File: src/rtl/uart_mmio_pkg.sv
// Shared constants for uart_mmio: register offsets, STATUS bit positions,
// TX/RX FSM state encodings and the baud divisor floor.
package uart_mmio_pkg;

  localparam logic [1:0] UART_TXDATA  = 2'd0;
  localparam logic [1:0] UART_RXDATA  = 2'd1;
  localparam logic [1:0] UART_STATUS  = 2'd2;
  localparam logic [1:0] UART_BAUDDIV = 2'd3;

  localparam int ST_TX_FULL   = 0;
  localparam int ST_TX_EMPTY  = 1;
  localparam int ST_RX_VALID  = 2;
  localparam int ST_RX_FULL   = 3;
  localparam int ST_TX_BUSY   = 4;
  localparam int ST_OVERRUN   = 5;
  localparam int ST_FRAME_ERR = 6;

  localparam logic [15:0] UART_MIN_DIV = 16'd4;

  typedef enum logic [1:0] {TX_IDLE, TX_START, TX_DATA, TX_STOP} tx_state_t;
  typedef enum logic [1:0] {RX_IDLE, RX_START, RX_DATA, RX_STOP} rx_state_t;

  function automatic logic [15:0] clamp_div(input logic [15:0] div);
    return (div < UART_MIN_DIV) ? UART_MIN_DIV : div;
  endfunction

endpackage

File: src/rtl/uart_mmio_fifo.sv
// uart_fifo: synchronous FIFO with combinational head; pop on empty is ignored,
// push on full is ignored unless a pop happens in the same cycle.
module uart_fifo #(
  parameter int WIDTH = 8,
  parameter int DEPTH = 8
) (
  input  logic             clk,
  input  logic             rst,
  input  logic             push_i,
  input  logic             pop_i,
  input  logic [WIDTH-1:0] data_i,
  output logic             full_o,
  output logic             empty_o,
  output logic [WIDTH-1:0] head_o
);

  localparam int AW = $clog2(DEPTH);
  localparam logic [AW:0] FULL_CNT = (AW+1)'(DEPTH);

  logic [WIDTH-1:0] r_mem [DEPTH];
  logic [AW-1:0]    r_wptr, r_rptr;
  logic [AW:0]      r_count;
  logic             w_push, w_pop;

  assign empty_o = (r_count == '0);
  assign full_o  = (r_count == FULL_CNT);
  assign head_o  = r_mem[r_rptr];
  assign w_pop   = pop_i && !empty_o;
  assign w_push  = push_i && (!full_o || w_pop);

  always_ff @(posedge clk or posedge rst) begin
    if (rst) begin
      r_wptr  <= '0;
      r_rptr  <= '0;
      r_count <= '0;
    end else begin
      if (w_push) r_wptr <= r_wptr + AW'(1);
      if (w_pop)  r_rptr <= r_rptr + AW'(1);
      r_count <= r_count + (AW+1)'(w_push) - (AW+1)'(w_pop);
    end
  end

  always_ff @(posedge clk) begin
    if (w_push) r_mem[r_wptr] <= data_i;
  end

endmodule

File: src/rtl/uart_mmio.sv
// uart_mmio: bus-mapped 8N1 UART, zero-wait loads, side effects at the access edge; full TX FIFO
// drops stores, full RX FIFO drops bytes (overrun). RX path built only when UART_RX_EN is defined.
module uart_mmio
  import uart_mmio_pkg::*;
#(
  parameter int FIFO_DEPTH  = 8,
  parameter int DEFAULT_DIV = 434
) (
  input  logic        clk,
  input  logic        rst,
  input  logic        cs_i,
  input  logic        wmem_en_i,
  input  logic        rmem_en_i,
  input  logic [31:0] mem_addr_i,
  input  logic [31:0] mem_data_i,
  output logic [31:0] mem_data_o,
  input  logic        uart_rxd_i,
  output logic        uart_txd_o
);

  logic [1:0]  w_sel;
  logic        w_wr, w_rd, w_tx_push, w_tx_pop, w_tx_full, w_tx_empty, w_tx_tick, w_tx_busy;
  logic [7:0]  w_tx_head, w_rx_head;
  logic [15:0] r_div, r_tx_cnt, r_tx_div;
  logic [2:0]  r_tx_bit;
  logic [7:0]  r_tx_shift;
  tx_state_t   r_tx_state, w_tx_state_nxt;
  logic        w_rx_empty, w_rx_full, w_overrun, w_frame_err;
  logic [31:0] w_status;
  logic        w_unused;

  assign w_sel     = mem_addr_i[3:2];
  assign w_wr      = cs_i & wmem_en_i;
  assign w_rd      = cs_i & rmem_en_i;
  assign w_tx_push = w_wr && (w_sel == UART_TXDATA);

  always_ff @(posedge clk or posedge rst) begin
    if (rst) r_div <= 16'(DEFAULT_DIV);
    else if (w_wr && (w_sel == UART_BAUDDIV)) r_div <= clamp_div(mem_data_i[15:0]);
  end

  uart_fifo #(.WIDTH(8), .DEPTH(FIFO_DEPTH)) u_tx_fifo (
    .clk(clk), .rst(rst), .push_i(w_tx_push), .pop_i(w_tx_pop), .data_i(mem_data_i[7:0]),
    .full_o(w_tx_full), .empty_o(w_tx_empty), .head_o(w_tx_head)
  );

  assign w_tx_tick = (r_tx_cnt == r_tx_div - 16'd1);
  assign w_tx_busy = (r_tx_state != TX_IDLE);

  always_comb begin
    w_tx_state_nxt = r_tx_state;
    w_tx_pop       = 1'b0;
    case (r_tx_state)
      TX_IDLE:  if (!w_tx_empty) begin
                  w_tx_state_nxt = TX_START;
                  w_tx_pop       = 1'b1;
                end
      TX_START: if (w_tx_tick) w_tx_state_nxt = TX_DATA;
      TX_DATA:  if (w_tx_tick && (r_tx_bit == 3'd7)) w_tx_state_nxt = TX_STOP;
      TX_STOP:  if (w_tx_tick) begin
                  // Chain straight into the next frame when more data is queued.
                  w_tx_state_nxt = w_tx_empty ? TX_IDLE : TX_START;
                  w_tx_pop       = !w_tx_empty;
                end
      default:  w_tx_state_nxt = TX_IDLE;
    endcase
  end

  always_ff @(posedge clk or posedge rst) begin
    if (rst) begin
      r_tx_state <= TX_IDLE;
      r_tx_cnt   <= '0;
      r_tx_div   <= 16'(DEFAULT_DIV);
      r_tx_bit   <= '0;
      r_tx_shift <= '0;
    end else begin
      r_tx_state <= w_tx_state_nxt;
      if (w_tx_pop) begin
        r_tx_shift <= w_tx_head;
        r_tx_div   <= r_div;
        r_tx_cnt   <= '0;
        r_tx_bit   <= '0;
      end else if (w_tx_busy) begin
        if (w_tx_tick) begin
          r_tx_cnt <= '0;
          if (r_tx_state == TX_DATA) begin
            r_tx_shift <= {1'b0, r_tx_shift[7:1]};
            r_tx_bit   <= r_tx_bit + 3'd1;
          end
        end else begin
          r_tx_cnt <= r_tx_cnt + 16'd1;
        end
      end
    end
  end

  assign uart_txd_o = (r_tx_state == TX_START) ? 1'b0 :
                      (r_tx_state == TX_DATA)  ? r_tx_shift[0] : 1'b1;

`ifdef UART_RX_EN
  rx_state_t   r_rx_state, w_rx_state_nxt;
  logic [1:0]  r_rx_sync;
  logic        r_rx_prev, r_overrun, r_frame_err;
  logic [15:0] r_rx_cnt, r_rx_div;
  logic [2:0]  r_rx_bit;
  logic [7:0]  r_rx_shift;
  logic        w_rx_line, w_rx_fall, w_rx_tick, w_rx_done, w_rx_push, w_rx_pop, w_w1c;

  assign w_rx_line = r_rx_sync[1];
  assign w_rx_fall = r_rx_prev & ~w_rx_line;
  // START waits half a bit so every later sample lands mid-bit.
  assign w_rx_tick = (r_rx_state == RX_START) ? (r_rx_cnt == (r_rx_div >> 1) - 16'd1)
                                              : (r_rx_cnt == r_rx_div - 16'd1);
  assign w_rx_pop  = w_rd && (w_sel == UART_RXDATA) && !w_rx_empty;
  assign w_rx_push = w_rx_done & w_rx_line;
  assign w_w1c     = w_wr && (w_sel == UART_STATUS);

  always_comb begin
    w_rx_state_nxt = r_rx_state;
    w_rx_done      = 1'b0;
    case (r_rx_state)
      RX_IDLE:  if (w_rx_fall) w_rx_state_nxt = RX_START;
      RX_START: if (w_rx_tick) w_rx_state_nxt = w_rx_line ? RX_IDLE : RX_DATA;
      RX_DATA:  if (w_rx_tick && (r_rx_bit == 3'd7)) w_rx_state_nxt = RX_STOP;
      RX_STOP:  if (w_rx_tick) begin
                  w_rx_state_nxt = RX_IDLE;
                  w_rx_done      = 1'b1;
                end
      default:  w_rx_state_nxt = RX_IDLE;
    endcase
  end

  always_ff @(posedge clk or posedge rst) begin
    if (rst) begin
      r_rx_sync   <= 2'b11;
      r_rx_prev   <= 1'b1;
      r_rx_state  <= RX_IDLE;
      r_rx_cnt    <= '0;
      r_rx_div    <= 16'(DEFAULT_DIV);
      r_rx_bit    <= '0;
      r_rx_shift  <= '0;
      r_overrun   <= 1'b0;
      r_frame_err <= 1'b0;
    end else begin
      r_rx_sync  <= {r_rx_sync[0], uart_rxd_i};
      r_rx_prev  <= w_rx_line;
      r_rx_state <= w_rx_state_nxt;
      if (r_rx_state == RX_IDLE) begin
        r_rx_cnt <= '0;
        r_rx_bit <= '0;
        r_rx_div <= r_div;
      end else if (w_rx_tick) begin
        r_rx_cnt <= '0;
        if (r_rx_state == RX_DATA) begin
          r_rx_shift <= {w_rx_line, r_rx_shift[7:1]};
          r_rx_bit   <= r_rx_bit + 3'd1;
        end
      end else begin
        r_rx_cnt <= r_rx_cnt + 16'd1;
      end
      r_overrun   <= (w_rx_push & w_rx_full & ~w_rx_pop) |
                     (r_overrun & ~(w_w1c & mem_data_i[ST_OVERRUN]));
      r_frame_err <= (w_rx_done & ~w_rx_line) |
                     (r_frame_err & ~(w_w1c & mem_data_i[ST_FRAME_ERR]));
    end
  end

  uart_fifo #(.WIDTH(8), .DEPTH(FIFO_DEPTH)) u_rx_fifo (
    .clk(clk), .rst(rst), .push_i(w_rx_push), .pop_i(w_rx_pop), .data_i(r_rx_shift),
    .full_o(w_rx_full), .empty_o(w_rx_empty), .head_o(w_rx_head)
  );

  assign w_overrun   = r_overrun;
  assign w_frame_err = r_frame_err;
  assign w_unused    = ^{mem_addr_i[31:4], mem_addr_i[1:0], mem_data_i[31:16]};
`else
  assign w_rx_empty  = 1'b1;
  assign w_rx_full   = 1'b0;
  assign w_rx_head   = 8'h00;
  assign w_overrun   = 1'b0;
  assign w_frame_err = 1'b0;
  assign w_unused    = ^{mem_addr_i[31:4], mem_addr_i[1:0], mem_data_i[31:16], uart_rxd_i};
`endif

  always_comb begin
    w_status               = '0;
    w_status[ST_TX_FULL]   = w_tx_full;
    w_status[ST_TX_EMPTY]  = w_tx_empty;
    w_status[ST_RX_VALID]  = !w_rx_empty;
    w_status[ST_RX_FULL]   = w_rx_full;
    w_status[ST_TX_BUSY]   = w_tx_busy;
    w_status[ST_OVERRUN]   = w_overrun;
    w_status[ST_FRAME_ERR] = w_frame_err;
  end

  always_comb begin
    mem_data_o = '0;
    if (w_rd) begin
      case (w_sel)
        UART_RXDATA:  if (!w_rx_empty) mem_data_o = {24'h0, w_rx_head};
        UART_STATUS:  mem_data_o = w_status;
        UART_BAUDDIV: mem_data_o = {16'h0, r_div};
        default:      mem_data_o = '0;
      endcase
    end
  end

endmodule
File: config.mk
export PLATFORM = asap7
export DESIGN_NAME = uart_mmio
export DESIGN_NICKNAME = d
export VERILOG_FILES = /design/src/rtl/uart_mmio_pkg.sv /design/src/rtl/uart_mmio_fifo.sv /design/src/rtl/uart_mmio.sv
export SDC_FILE = /design/constraint.sdc
export NUM_CORES = 1
export LEC_CHECK = 0
export ABC_CLOCK_PERIOD_IN_PS = 950
export BUFFER_PORTS_ARGS = -buffer_cell BUFx2_ASAP7_75t_R
export CAP_MARGIN = 20
export CORE_MARGIN = 1.2
export CORE_UTILIZATION = 43
export CORNER = WC
export CTS_CLUSTER_SIZE = 14
export DETAILED_ROUTE_END_ITERATION = 8
export GPL_TIMING_DRIVEN = 0
export HOLD_SLACK_MARGIN = 6.0
export SYNTH_ARGS = -nofsm -noshare
export SYNTH_HDL_FRONTEND = slang
export SYNTH_SLANG_ARGS = --single-unit
File: constraint.sdc
# times in ps, capacitances in fF
create_clock -name clk -period 950 [get_ports clk]
set_clock_uncertainty 20 [all_clocks]
set_input_delay 47.5 -clock clk [delete_from_list [all_inputs] [get_ports clk]]
set_output_delay 47.5 -clock clk [all_outputs]
set_load 10 [all_outputs]
==> reports/qor.yml, run 1 <==
die:
  fp.coreArea_um2: 240
  io_pins: 103
  die_y_um: 18.1
  row_count: 57
  fp.dieW_um: 18.1
  die-area_um2: 326
  initial_core_util_pct: 43.9
synth:
  synth_top_area_share_pct: 25.5
  yosys.area_share.adder_pct: 0.193
  ys_dominant_reg_cell: "DFFASRHQNx1"
  ys_warn_count: 1
  syn_inst: 778
  syn_area_um2: 106
  async_flop_share_pct: 52.6
  avgSynthCellArea_um2: 0.136
  synthTopCellsByArea: "DFFASRHQNx1, DFFHQNx1, NAND2x1"
  ys_seq_area_share_pct: 43.2
  yosys.area_share.simple_pct: 23.9
  synth-seq-cells: 135
  yosys.area.top_type: "DFFASRHQNx1"
  synth_comb_area_leader: "simple AND/OR/NAND/NOR gates"
  yosys.cell_types.count: 39
  synth_compound_area_share_pct: 19.4
  synth_xor_area_share_pct: 4.71
layout:
  layout-drive-gt1-share_pct: 37.4
  area_delta_synth_final_pct: 20.7
  n_fill_cell: 1310
  fin_util_pct: 53.0
  nNetsFinal: 1044
  diodes: 0
clocking:
  cts_tree: "built"
  cts_root_buf: "BUFx4"
  cts-resized-gates: 0
  clk_pin_slew_ps: 24
  cts_sinks: 135
  insertion_delay_ps: 126
  clockBufferDepth: 2
  numCtsBuffers: 17
  htreeDepth: 4
detailed_routing:
  routed_wl_um: 2280
  dr.pass1.iters: 3
  ant_nets: 0
  detail_route.iter0.violations: 126
  vias: 7325
  drc: 0
  avgViaCountPerCell: 6.66
  avgRoutedWirePerCell_um: 2.07
setup_path:
  crit_arrival_ps: 887
  cp_cell_sequence: "AND4x1 -> BUFx6f -> AND3x1 -> XNOR2x2 -> OR5x1 -> OR3x1 -> OAI21x1 -> BUFx3 -> BUFx2 -> NAND2x1 -> FAx1 -> XOR2x2 -> XNOR2x2"
  reg2reg_slack_ps: 133
  cp-start-kind: "register"
  critPathMaxStageDelay_ps: 115
  cp_num_buf_inv: 3
  path_class: "register to register"
  worstPathRequired_ps: 1020
  cpLargestDelayFamily: "simple AND/OR/NAND/NOR gates"
  worst-path-stages: 13
  worst_path_most_repeated_cell: "XNOR2x2"
  worstSetupEndpointType: "register"
  crit_slowest_cell: "DFFASRHQNx1"
  reg2reg_depth: 13
  crit_fanout: 10
place:
  gp_congestion: 0.553
  hpwl_um: 1610
  io_buffer_count: 32
sta:
  fin_crit_sh_pct: 86.0
  final.setup.tns_ps: 0
  max_freq_mhz: 1220
  worstMarginPinSlew_ps: 142
  relSlewSlack_pct: 55.6
  slew_viol_final: 0
  fin_crit_ps: 817
  rsz0062_at_grt: "no"
  hold_viol_final: 0
  setup_viol: 0
hold_path:
  min_path_type: "input port to async pin"
pwr:
  p_leak_uw: 1.56
  power.density_nw_per_um2: 3680
  peakVddDrop_mv: 1.73
global_routing:
  grt_pass1_wl_um: 3520
  grt_pass1_vias: 6639
  track_usage_pct: 8.62
  grt_max_degree: 27
  grt_overflow: 0
status:
  status: "finished clean"
job:
  drv_cap: 0
-- metal layers --
layer / share of wire, % / global-route usage (%) / vias to the layer above / wire, um
M1: - / - / 2873 / -
M2: 40 / 19.7 / 4128 / 917
M3: 52 / 18.3 / 263 / 1190
M4: 5.1 / 2.03 / 61 / 117
M5: 2.4 / 1.77 / 0 / 54
M6: 0 / 0 / 0 / 0
M7: 0 / 0 / - / 0
-- final timing paths --
| kind | start | to |
|---|---|---|
| worst max register to register | r_tx_div[0] | u_tx_fifo.r_count[2] |
| max in group asynchronous | rst | r_tx_div[8] |
| worst min-delay path | rst | r_tx_bit[2] |
| min in group clk | mem_data_i[14] | r_div[14] |
| worst min register to register | u_tx_fifo.r_mem[4][6] | u_tx_fifo.r_mem[4][6] |
| worst max-delay path | r_tx_div[0] | u_tx_fifo.r_count[2] |
-- flip-flops by register name, summed over array words and instances, names as in the netlist --
name	count
r_tx_state	2
r_tx_cnt	16
u_tx_fifo.r_count	4
u_tx_fifo.r_wptr	3
r_div	16
r_tx_shift	8
u_tx_fifo.r_mem	64
r_tx_bit	3
u_tx_fifo.r_rptr	3
r_tx_div	16
-- cell families (layout without fill, tap and decap cells) --
| family | count (synthesis) | count (layout) |
|---|---|---|
| simple gates | 277 | 277 |
| compound gates | 194 | 194 |
| other cells | 2 | 87 |
| xor+xnor | 31 | 31 |
| flops | 135 | 135 |
| fa+ha+maj | 1 | 1 |
| buf+inv | 138 | 261 |
-- synth_stat cells, types with 2 or more instances --
| library cell | number |
|---|---|
| OR4x1 | 8 |
| XNOR2x2 | 21 |
| AND3x1 | 35 |
| INVx1 | 69 |
| AO22x1 | 4 |
| OR3x1 | 34 |
| XOR2x2 | 10 |
| NAND3x1 | 5 |
| DFFHQNx1 | 64 |
| BUFx2 | 52 |
| AND5x1 | 3 |
| NAND2x1 | 92 |
| OR5x2 | 2 |
| OR2x2 | 7 |
| BUFx3 | 7 |
| OAI22x1 | 4 |
| NOR2x1 | 44 |
| AND2x2 | 33 |
| OAI21x1 | 15 |
| OR5x1 | 2 |
| BUFx6f | 8 |
| AO21x2 | 8 |
| OA21x2 | 59 |
| AND4x1 | 8 |
| AO21x1 | 48 |
| AOI21x1 | 22 |
| DFFASRHQNx1 | 71 |
| OA211x2 | 32 |
-- report_power, final --
| group | total, uW | switching (uW) | internal [uW] | leakage, uW |
|---|---|---|---|---|
| clock network | 158 | 64.4 | 93.5 | 0.127 |
| logic | 113 | 47.4 | 64.5 | 1.06 |
| registers | 197 | 23.7 | 173 | 0.378 |
| total | 469 | 136 | 331 | 1.56 |
-- timing repair --
action | in CTS | in global routing
hold buffers | 57 | 0
endpoints found under the hold margin | 124 | 0
setup buffers | 0 | 0
-- metrics by stage --
stage / cell area, um^2 / power (uW) / worst slack, ps / instances / hold WS [ps]
after floorplan: 109 / 296 / 201 / 863 / 40.2
after global placement: 115 / 308 / 140 / 1009 / 59.2
after detailed placement: 116 / 309 / 139 / 1011 / 60.2
after CTS: 127 / 470 / 131 / 1100 / 12.9
after global routing: 127 / 482 / 112 / 1100 / 12.8
final: 127 / 469 / 133 / 1100 / 15.6
-- worst min-delay path: cells and delay by family --
kind / cells / cell delay, ps
buffers and inverters: 6 / 148
-- final cells by class --
| cell class | instances | area, um^2 | share of cell area, % |
|---|---|---|---|
| clock inverter | 11 | 2.73 | 2.14 |
| timing repair buffer | 91 | 7.13 | 5.60 |
| sequential | 135 | 45.6 | 35.8 |
| tap | 114 | 3.32 | 2.61 |
| multi-input combinational | 503 | 50.9 | 40.0 |
| tie | 87 | 3.81 | 2.99 |
| inverter | 70 | 3.11 | 2.44 |
| buffer | 68 | 5.83 | 4.58 |
| clock buffer | 21 | 4.88 | 3.84 |
-- cells in the final DEF (no fill, tap or decap), drive strengths merged, types with 9 or more instances in the layout --
cell / netlist / layout
NAND2: 93 / 93
INV: 70 / 74
XOR2: 10 / 10
DFFASRHQN: 71 / 71
AND3: 35 / 35
NOR2: 44 / 44
OR3: 34 / 34
DFFHQN: 64 / 64
BUF: 68 / 180
AOI21: 22 / 22
OAI21: 15 / 15
TIELO: 1 / 16
AO21: 56 / 56
TIEHI: 1 / 71
AND2: 33 / 33
OA21: 59 / 59
AND4: 9 / 9
OA211: 32 / 32
XNOR2: 21 / 21
Power figures use the tool's default switching activity.
==> run 2: changes to the inputs <==
--- a/config.mk
+++ b/config.mk
@@ -6,15 +6,16 @@
 export NUM_CORES = 1
 export LEC_CHECK = 0
 export ABC_CLOCK_PERIOD_IN_PS = 950
-export BUFFER_PORTS_ARGS = -buffer_cell BUFx2_ASAP7_75t_R
 export CAP_MARGIN = 20
 export CORE_MARGIN = 1.2
 export CORE_UTILIZATION = 43
 export CORNER = WC
 export CTS_CLUSTER_SIZE = 14
 export DETAILED_ROUTE_END_ITERATION = 8
+export DONT_BUFFER_PORTS = 1
 export GPL_TIMING_DRIVEN = 0
 export HOLD_SLACK_MARGIN = 6.0
+export RECOVER_POWER = 100
 export SYNTH_ARGS = -nofsm -noshare
 export SYNTH_HDL_FRONTEND = slang
 export SYNTH_SLANG_ARGS = --single-unit
==> run 2 against run 1 <==
Net effect:
- critical path depth is the same
- die area is the same
- sequential cell count stayed put
==> reports/qor.yml, run 2 (same netlist as run 1, synthesis figures left out) <==
status:
  status: "finished clean"
detailed_routing:
  vias: 7295
  dr.pass1.iters: 4
  ant_nets: 0
  drc: 0
  detail_route.iter0.violations: 133
  avgViaCountPerCell: 6.75
  avgRoutedWirePerCell_um: 2.10
  routed_wl_um: 2270
sta:
  rsz0062_at_grt: "no"
  relSlewSlack_pct: 42.2
  worstMarginPinSlew_ps: 185
  fin_crit_ps: 848
  max_freq_mhz: 1180
  final.setup.tns_ps: 0
  hold_viol_final: 0
  fin_crit_sh_pct: 89.2
  setup_viol: 0
  slew_viol_final: 0
clocking:
  cts_root_buf: "BUFx4"
  htreeDepth: 4
  insertion_delay_ps: 127
  clk_pin_slew_ps: 24
  clockBufferDepth: 2
  numCtsBuffers: 17
  cts-resized-gates: 0
  cts_tree: "built"
  cts_sinks: 135
setup_path:
  rr_endpoint: "u_tx_fifo.r_count[2]"
  crit_arrival_ps: 918
  crit_fanout: 10
  timing.rr.start: "r_tx_div[0]"
  worstPathRequired_ps: 1020
  cp-start-kind: "register"
  worstSetupEndpointType: "register"
  reg2reg_depth: 13
  reg2reg_slack_ps: 102
  path_class: "register to register"
global_routing:
  grt_max_degree: 26
  grt_overflow: 0
  grt_pass1_vias: 6712
  grt_pass1_wl_um: 3500
  track_usage_pct: 8.58
pwr:
  peakVddDrop_mv: 1.43
  p_leak_uw: 1.46
  clkPwrFrac_pct: 31.1
  p_sw_uw: 135
  p_sw_share_pct: 29.9
  seq_power_share_pct: 43.9
  internal-power_uw: 314
  power_frac_comb_pct: 24.9
  power.density_nw_per_um2: 3630
die:
  io_pins: 103
  fp.dieW_um: 18.1
  initial_core_util_pct: 43.9
  fp.coreArea_um2: 240
  row_count: 57
  die_y_um: 18.1
  die-area_um2: 326
hold_path:
  min_from: "mem_addr_i[2]"
  min_to: "r_div[2]"
  hold_depth: 4
  min_path_type: "input port to register"
place:
  io_buffer_count: 0
  gp_congestion: 0.563
  hpwl_um: 1640
layout:
  layout-drive-gt1-share_pct: 35.8
  layout_common_cells: "BUFx2, NAND2x1, DFFASRHQNx1, TIEHIx1, INVx1"
  final_common_cell: "BUFx2"
  diodes: 0
  largest_reg_flops: 64
  area_delta_synth_final_pct: 17.4
  nNetsFinal: 1024
  top_register: "u_tx_fifo.r_mem"
  fin_util_pct: 51.6
job:
  drv_cap: 0
[run 2: changes by cell type in the layout (fill, tap and decap cells not counted), moves of 2 or more]
cell          change
INVx3             +2
BUFx6f            -6
CKINVDCx6p67      +2
BUFx24            -2
CKINVDCx5p33      -2
BUFx2             -5
BUFx3             -6
BUFx16f           -2
[run 2: metal layers]
metal	GRT usage (%)	vias up	part of all wire (%)	routed length (um)
M3	19.1	370	53	1210
M7	0	-	0	0
M5	1.91	0	2.8	64
M4	2.04	60	6.1	139
M2	18.4	4032	38	853
M1	-	2833	-	-
M6	0	0	0	0
[run 2: how the worst max path moves through the flow]
| stage | from | to | slack, ps | cells past startpoint |
|---|---|---|---|---|
| global placement | r_tx_div[0] | u_tx_fifo.r_count[2] | 146 | 13 |
| detailed placement | r_tx_div[0] | u_tx_fifo.r_count[2] | 144 | 13 |
| CTS | r_tx_div[0] | u_tx_fifo.r_count[2] | 136 | 13 |
| floorplan | r_tx_div[0] | u_tx_fifo.r_count[2] | 201 | 13 |
| finish | r_tx_div[0] | u_tx_fifo.r_count[2] | 102 | 13 |
| global route | r_tx_div[0] | u_tx_fifo.r_count[2] | 77 | 13 |
[run 2: layout make-up]
class                      count  area (um^2)
fill                        1256          116
inverter                      70         3.09
clock buffer                  19         3.92
buffer                        68         5.12
tap                          114         3.32
sequential                   135         45.6
tie                           87         3.81
timing repair buffer          71         5.18
multi-input combinational    503         50.9
clock inverter                13         2.95
[run 2: through the flow]
stage / hold WS (ps) / area (um^2) / std cells / worst slack [ps] / total power [uW]
after CTS: 7.09 / 125 / 1079 / 136 / 451
after global routing: 6.50 / 124 / 1080 / 76.8 / 463
final: 9.44 / 124 / 1080 / 102 / 450
after detailed placement: 31.4 / 113 / 979 / 144 / 307
after floorplan: 40.2 / 109 / 863 / 201 / 296
after global placement: 42.5 / 113 / 977 / 146 / 305
[run 2: power groups by stage]
stage / Sequential, uW / Combinational [uW] / Clock, uW
floorplan: 198 / 97.8 / 0
global placement: 201 / 104 / 0
detailed placement: 201 / 106 / 0
CTS: 198 / 112 / 141
global route: 200 / 118 / 146
finish: 197 / 112 / 140
[run 2: timing repair]
action	4_1_cts	5_1_grt
setup buffers	0	0
hold endpoints to repair	132	1
hold buffers	68	1
setup endpoints to repair	0	0
[run 2: critical path, cell delays in order, from the launching register on]
cell and delay [ps]:
DFFASRHQNx1 115, AND4x1 57, BUFx2 48, AND3x1 47, XNOR2x2 55, OR5x1 76, OR3x1 53, OAI21x1 39
BUFx2 67, BUFx2 70, NAND2x1 28, FAx1 38, XOR2x2 50, XNOR2x2 43
==> run 3: changes to the inputs <==
--- a/config.mk
+++ b/config.mk
@@ -5,8 +5,8 @@
 export SDC_FILE = /design/constraint.sdc
 export NUM_CORES = 1
 export LEC_CHECK = 0
-export ABC_CLOCK_PERIOD_IN_PS = 950
 export CAP_MARGIN = 20
+export CORE_ASPECT_RATIO = 0.75
 export CORE_MARGIN = 1.2
 export CORE_UTILIZATION = 43
 export CORNER = WC
==> run 3 against run 2 <==
Net effect:
- total power increased by 4.3%
- maximum frequency decreased by 0.93%
- combinational power about the same
- first-iteration DRC count increased by 24%
- sequential cell count unchanged
- largest cell class unchanged
- critical path type unchanged
- worst hold slack got worse by 4.0 ps
- non-clock buffer count increased by 2
- utilization decreased by 0.12 points
- largest power group unchanged
- die area increased by 0.24%
- wire length increased by 8.0%
==> reports/qor.yml, run 3 (same netlist as run 1, synthesis figures left out) <==
layout:
  top_register: "u_tx_fifo.r_mem"
  nNetsFinal: 1026
  layout-drive-gt1-share_pct: 36.0
  multi_input_area_um2: 50.9
  area_delta_synth_final_pct: 16.3
  layout_common_cells: "BUFx2, NAND2x1, DFFASRHQNx1, TIEHIx1, INVx1"
  register_area_um2: 45.6
  largest_reg_flops: 64
  diodes: 0
  final_common_cell: "BUFx2"
  final_area_um2: 123
  n_fill_cell: 1250
setup_path:
  critPathMaxStageDelay_ps: 82
  crit_slowest_cell: "DFFASRHQNx1"
  crit_arrival_ps: 926
  worstSetupEndpointType: "register"
  reg2reg_slack_ps: 94
  worst_path_most_repeated_cell: "BUFx2"
  cp-start-kind: "register"
  cp_num_buf_inv: 4
  path_class: "register to register"
  worstPathRequired_ps: 1020
  cpLargestDelayFamily: "simple AND/OR/NAND/NOR gates"
  cp_cell_sequence: "BUFx2 -> AND4x1 -> BUFx2 -> AND3x1 -> XNOR2x2 -> OR5x1 -> OR3x1 -> OAI21x1 -> BUFx2 -> BUFx2 -> NAND2x1 -> FAx1 -> XOR2x2 -> XNOR2x2"
  crit_fanout: 10
global_routing:
  grt_pass1_vias: 6990
  grt_pass1_wl_um: 3750
  track_usage_pct: 9.13
  grt_max_degree: 30
  grt_overflow: 0
detailed_routing:
  ant_nets: 0
  dr.pass1.iters: 4
  routed_wl_um: 2450
  drc: 0
  avgRoutedWirePerCell_um: 2.30
  detail_route.iter0.violations: 165
  vias: 7725
  avgViaCountPerCell: 7.25
clocking:
  clk_pin_slew_ps: 24
  cts_tree: "built"
  cts_root_buf: "BUFx4"
  htreeDepth: 4
  post-cts-setup-buffers: 0
  numCtsBuffers: 17
  insertion_delay_ps: 125
  cts_sinks: 135
  clockBufferDepth: 2
pwr:
  p_leak_uw: 1.48
  power.density_nw_per_um2: 3820
  peakVddDrop_mv: 1.29
sta:
  fin_crit_ps: 856
  fin_crit_sh_pct: 90.1
  worstMarginPinSlew_ps: 215
  slew_viol_final: 0
  setup_slack_ps: 94.2
  final.setup.tns_ps: 0
  rsz0062_at_grt: "no"
  hold_viol_final: 0
  relSlewSlack_pct: 32.7
  max_freq_mhz: 1170
  setup_viol: 0
hold_path:
  min_path_type: "input port to async pin"
place:
  pre_cts_slack_ps: 139
  dpl-instance-area_um2: 113
  hpwl_um: 1740
  gp_congestion: 0.556
  io_buffer_count: 0
die:
  fp.coreArea_um2: 239
  row_count: 49
  die-area_um2: 327
  fp.dieW_um: 20.5
  die_y_um: 16.0
  initial_core_util_pct: 44.2
  io_pins: 103
status:
  status: "finished clean"
job:
  drv_cap: 0
==> run 3: cell count changes in the layout (fill, tap and decap cells not counted), moves of 2 or more <==
cell,change
CKINVDCx6p67,-4
BUFx2,+3
BUFx24,+3
CKINVDCx8,-2
==> run 3: area by class of cell <==
type,count,area share [%]
clock inverters,9,0.713
repair buffers,73,4.34
flip-flops and latches,135,37.1
tie cells,87,3.10
inverters,70,2.52
clock buffers,23,4.32
multi-input cells,503,41.4
plain buffers,68,4.11
well taps,98,2.33
==> run 3: through the flow <==
| stage | cells | utilization (%) | hold WS (ps) | total power (uW) |
|---|---|---|---|---|
| final | 1066 | 51.4 | 5.43 | 469 |
| after global routing | 1066 | 51.4 | 3.51 | 481 |
| after CTS | 1065 | 52.0 | 6.48 | 470 |
| after detailed placement | 963 | 47.3 | 28.1 | 309 |
| after global placement | 961 | 47.0 | 42.6 | 307 |
| after floorplan | 863 | - | 40.2 | 296 |
==> run 3: routing by layer <==
layer  up-vias  wire length [um]  GRT usage (%)
M6           0                 0              0
M7           -                 0              0
M2        4316              1060           24.7
M3         538              1070           16.0
M5           0                24           1.31
M1        2837                 -              -
M4          34               298           2.86
==> run 3: repair_timing <==
action / CTS / global route
hold buffers: 70 / 1
resized for setup: 0 / 0
endpoints found under the hold margin: 150 / 1
==> run 3: worst paths after layout <==
kind,startpoint,endpoint,depth (start not counted)
setup reg to reg,r_tx_div[1],u_tx_fifo.r_count[2],14
setup / recovery,r_tx_div[1],u_tx_fifo.r_count[2],14
hold reg to reg,u_tx_fifo.r_mem[4][6],u_tx_fifo.r_mem[4][6],1
hold / removal,rst,r_tx_cnt[0],5
min in group clk,mem_data_i[11],r_div[11],5
max in group asynchronous,rst,r_div[8],6
==> run 3: worst register-to-register path, stage delays in order, from the launching register on <==
cell	delay (ps)
DFFASRHQNx1	82
BUFx2	48
AND4x1	51
BUFx2	50
AND3x1	50
XNOR2x2	57
OR5x1	77
OR3x1	53
OAI21x1	38
BUFx2	67
BUFx2	68
NAND2x1	28
FAx1	39
XOR2x2	50
XNOR2x2	43
==> run 3: where the power goes <==
group / switching [uW] / internal (uW) / leakage [uW]
clock: 58.3 / 98.0 / 0.127
combinational: 49.1 / 64.1 / 0.970
sequential: 24.5 / 173 / 0.378
total: 132 / 336 / 1.48
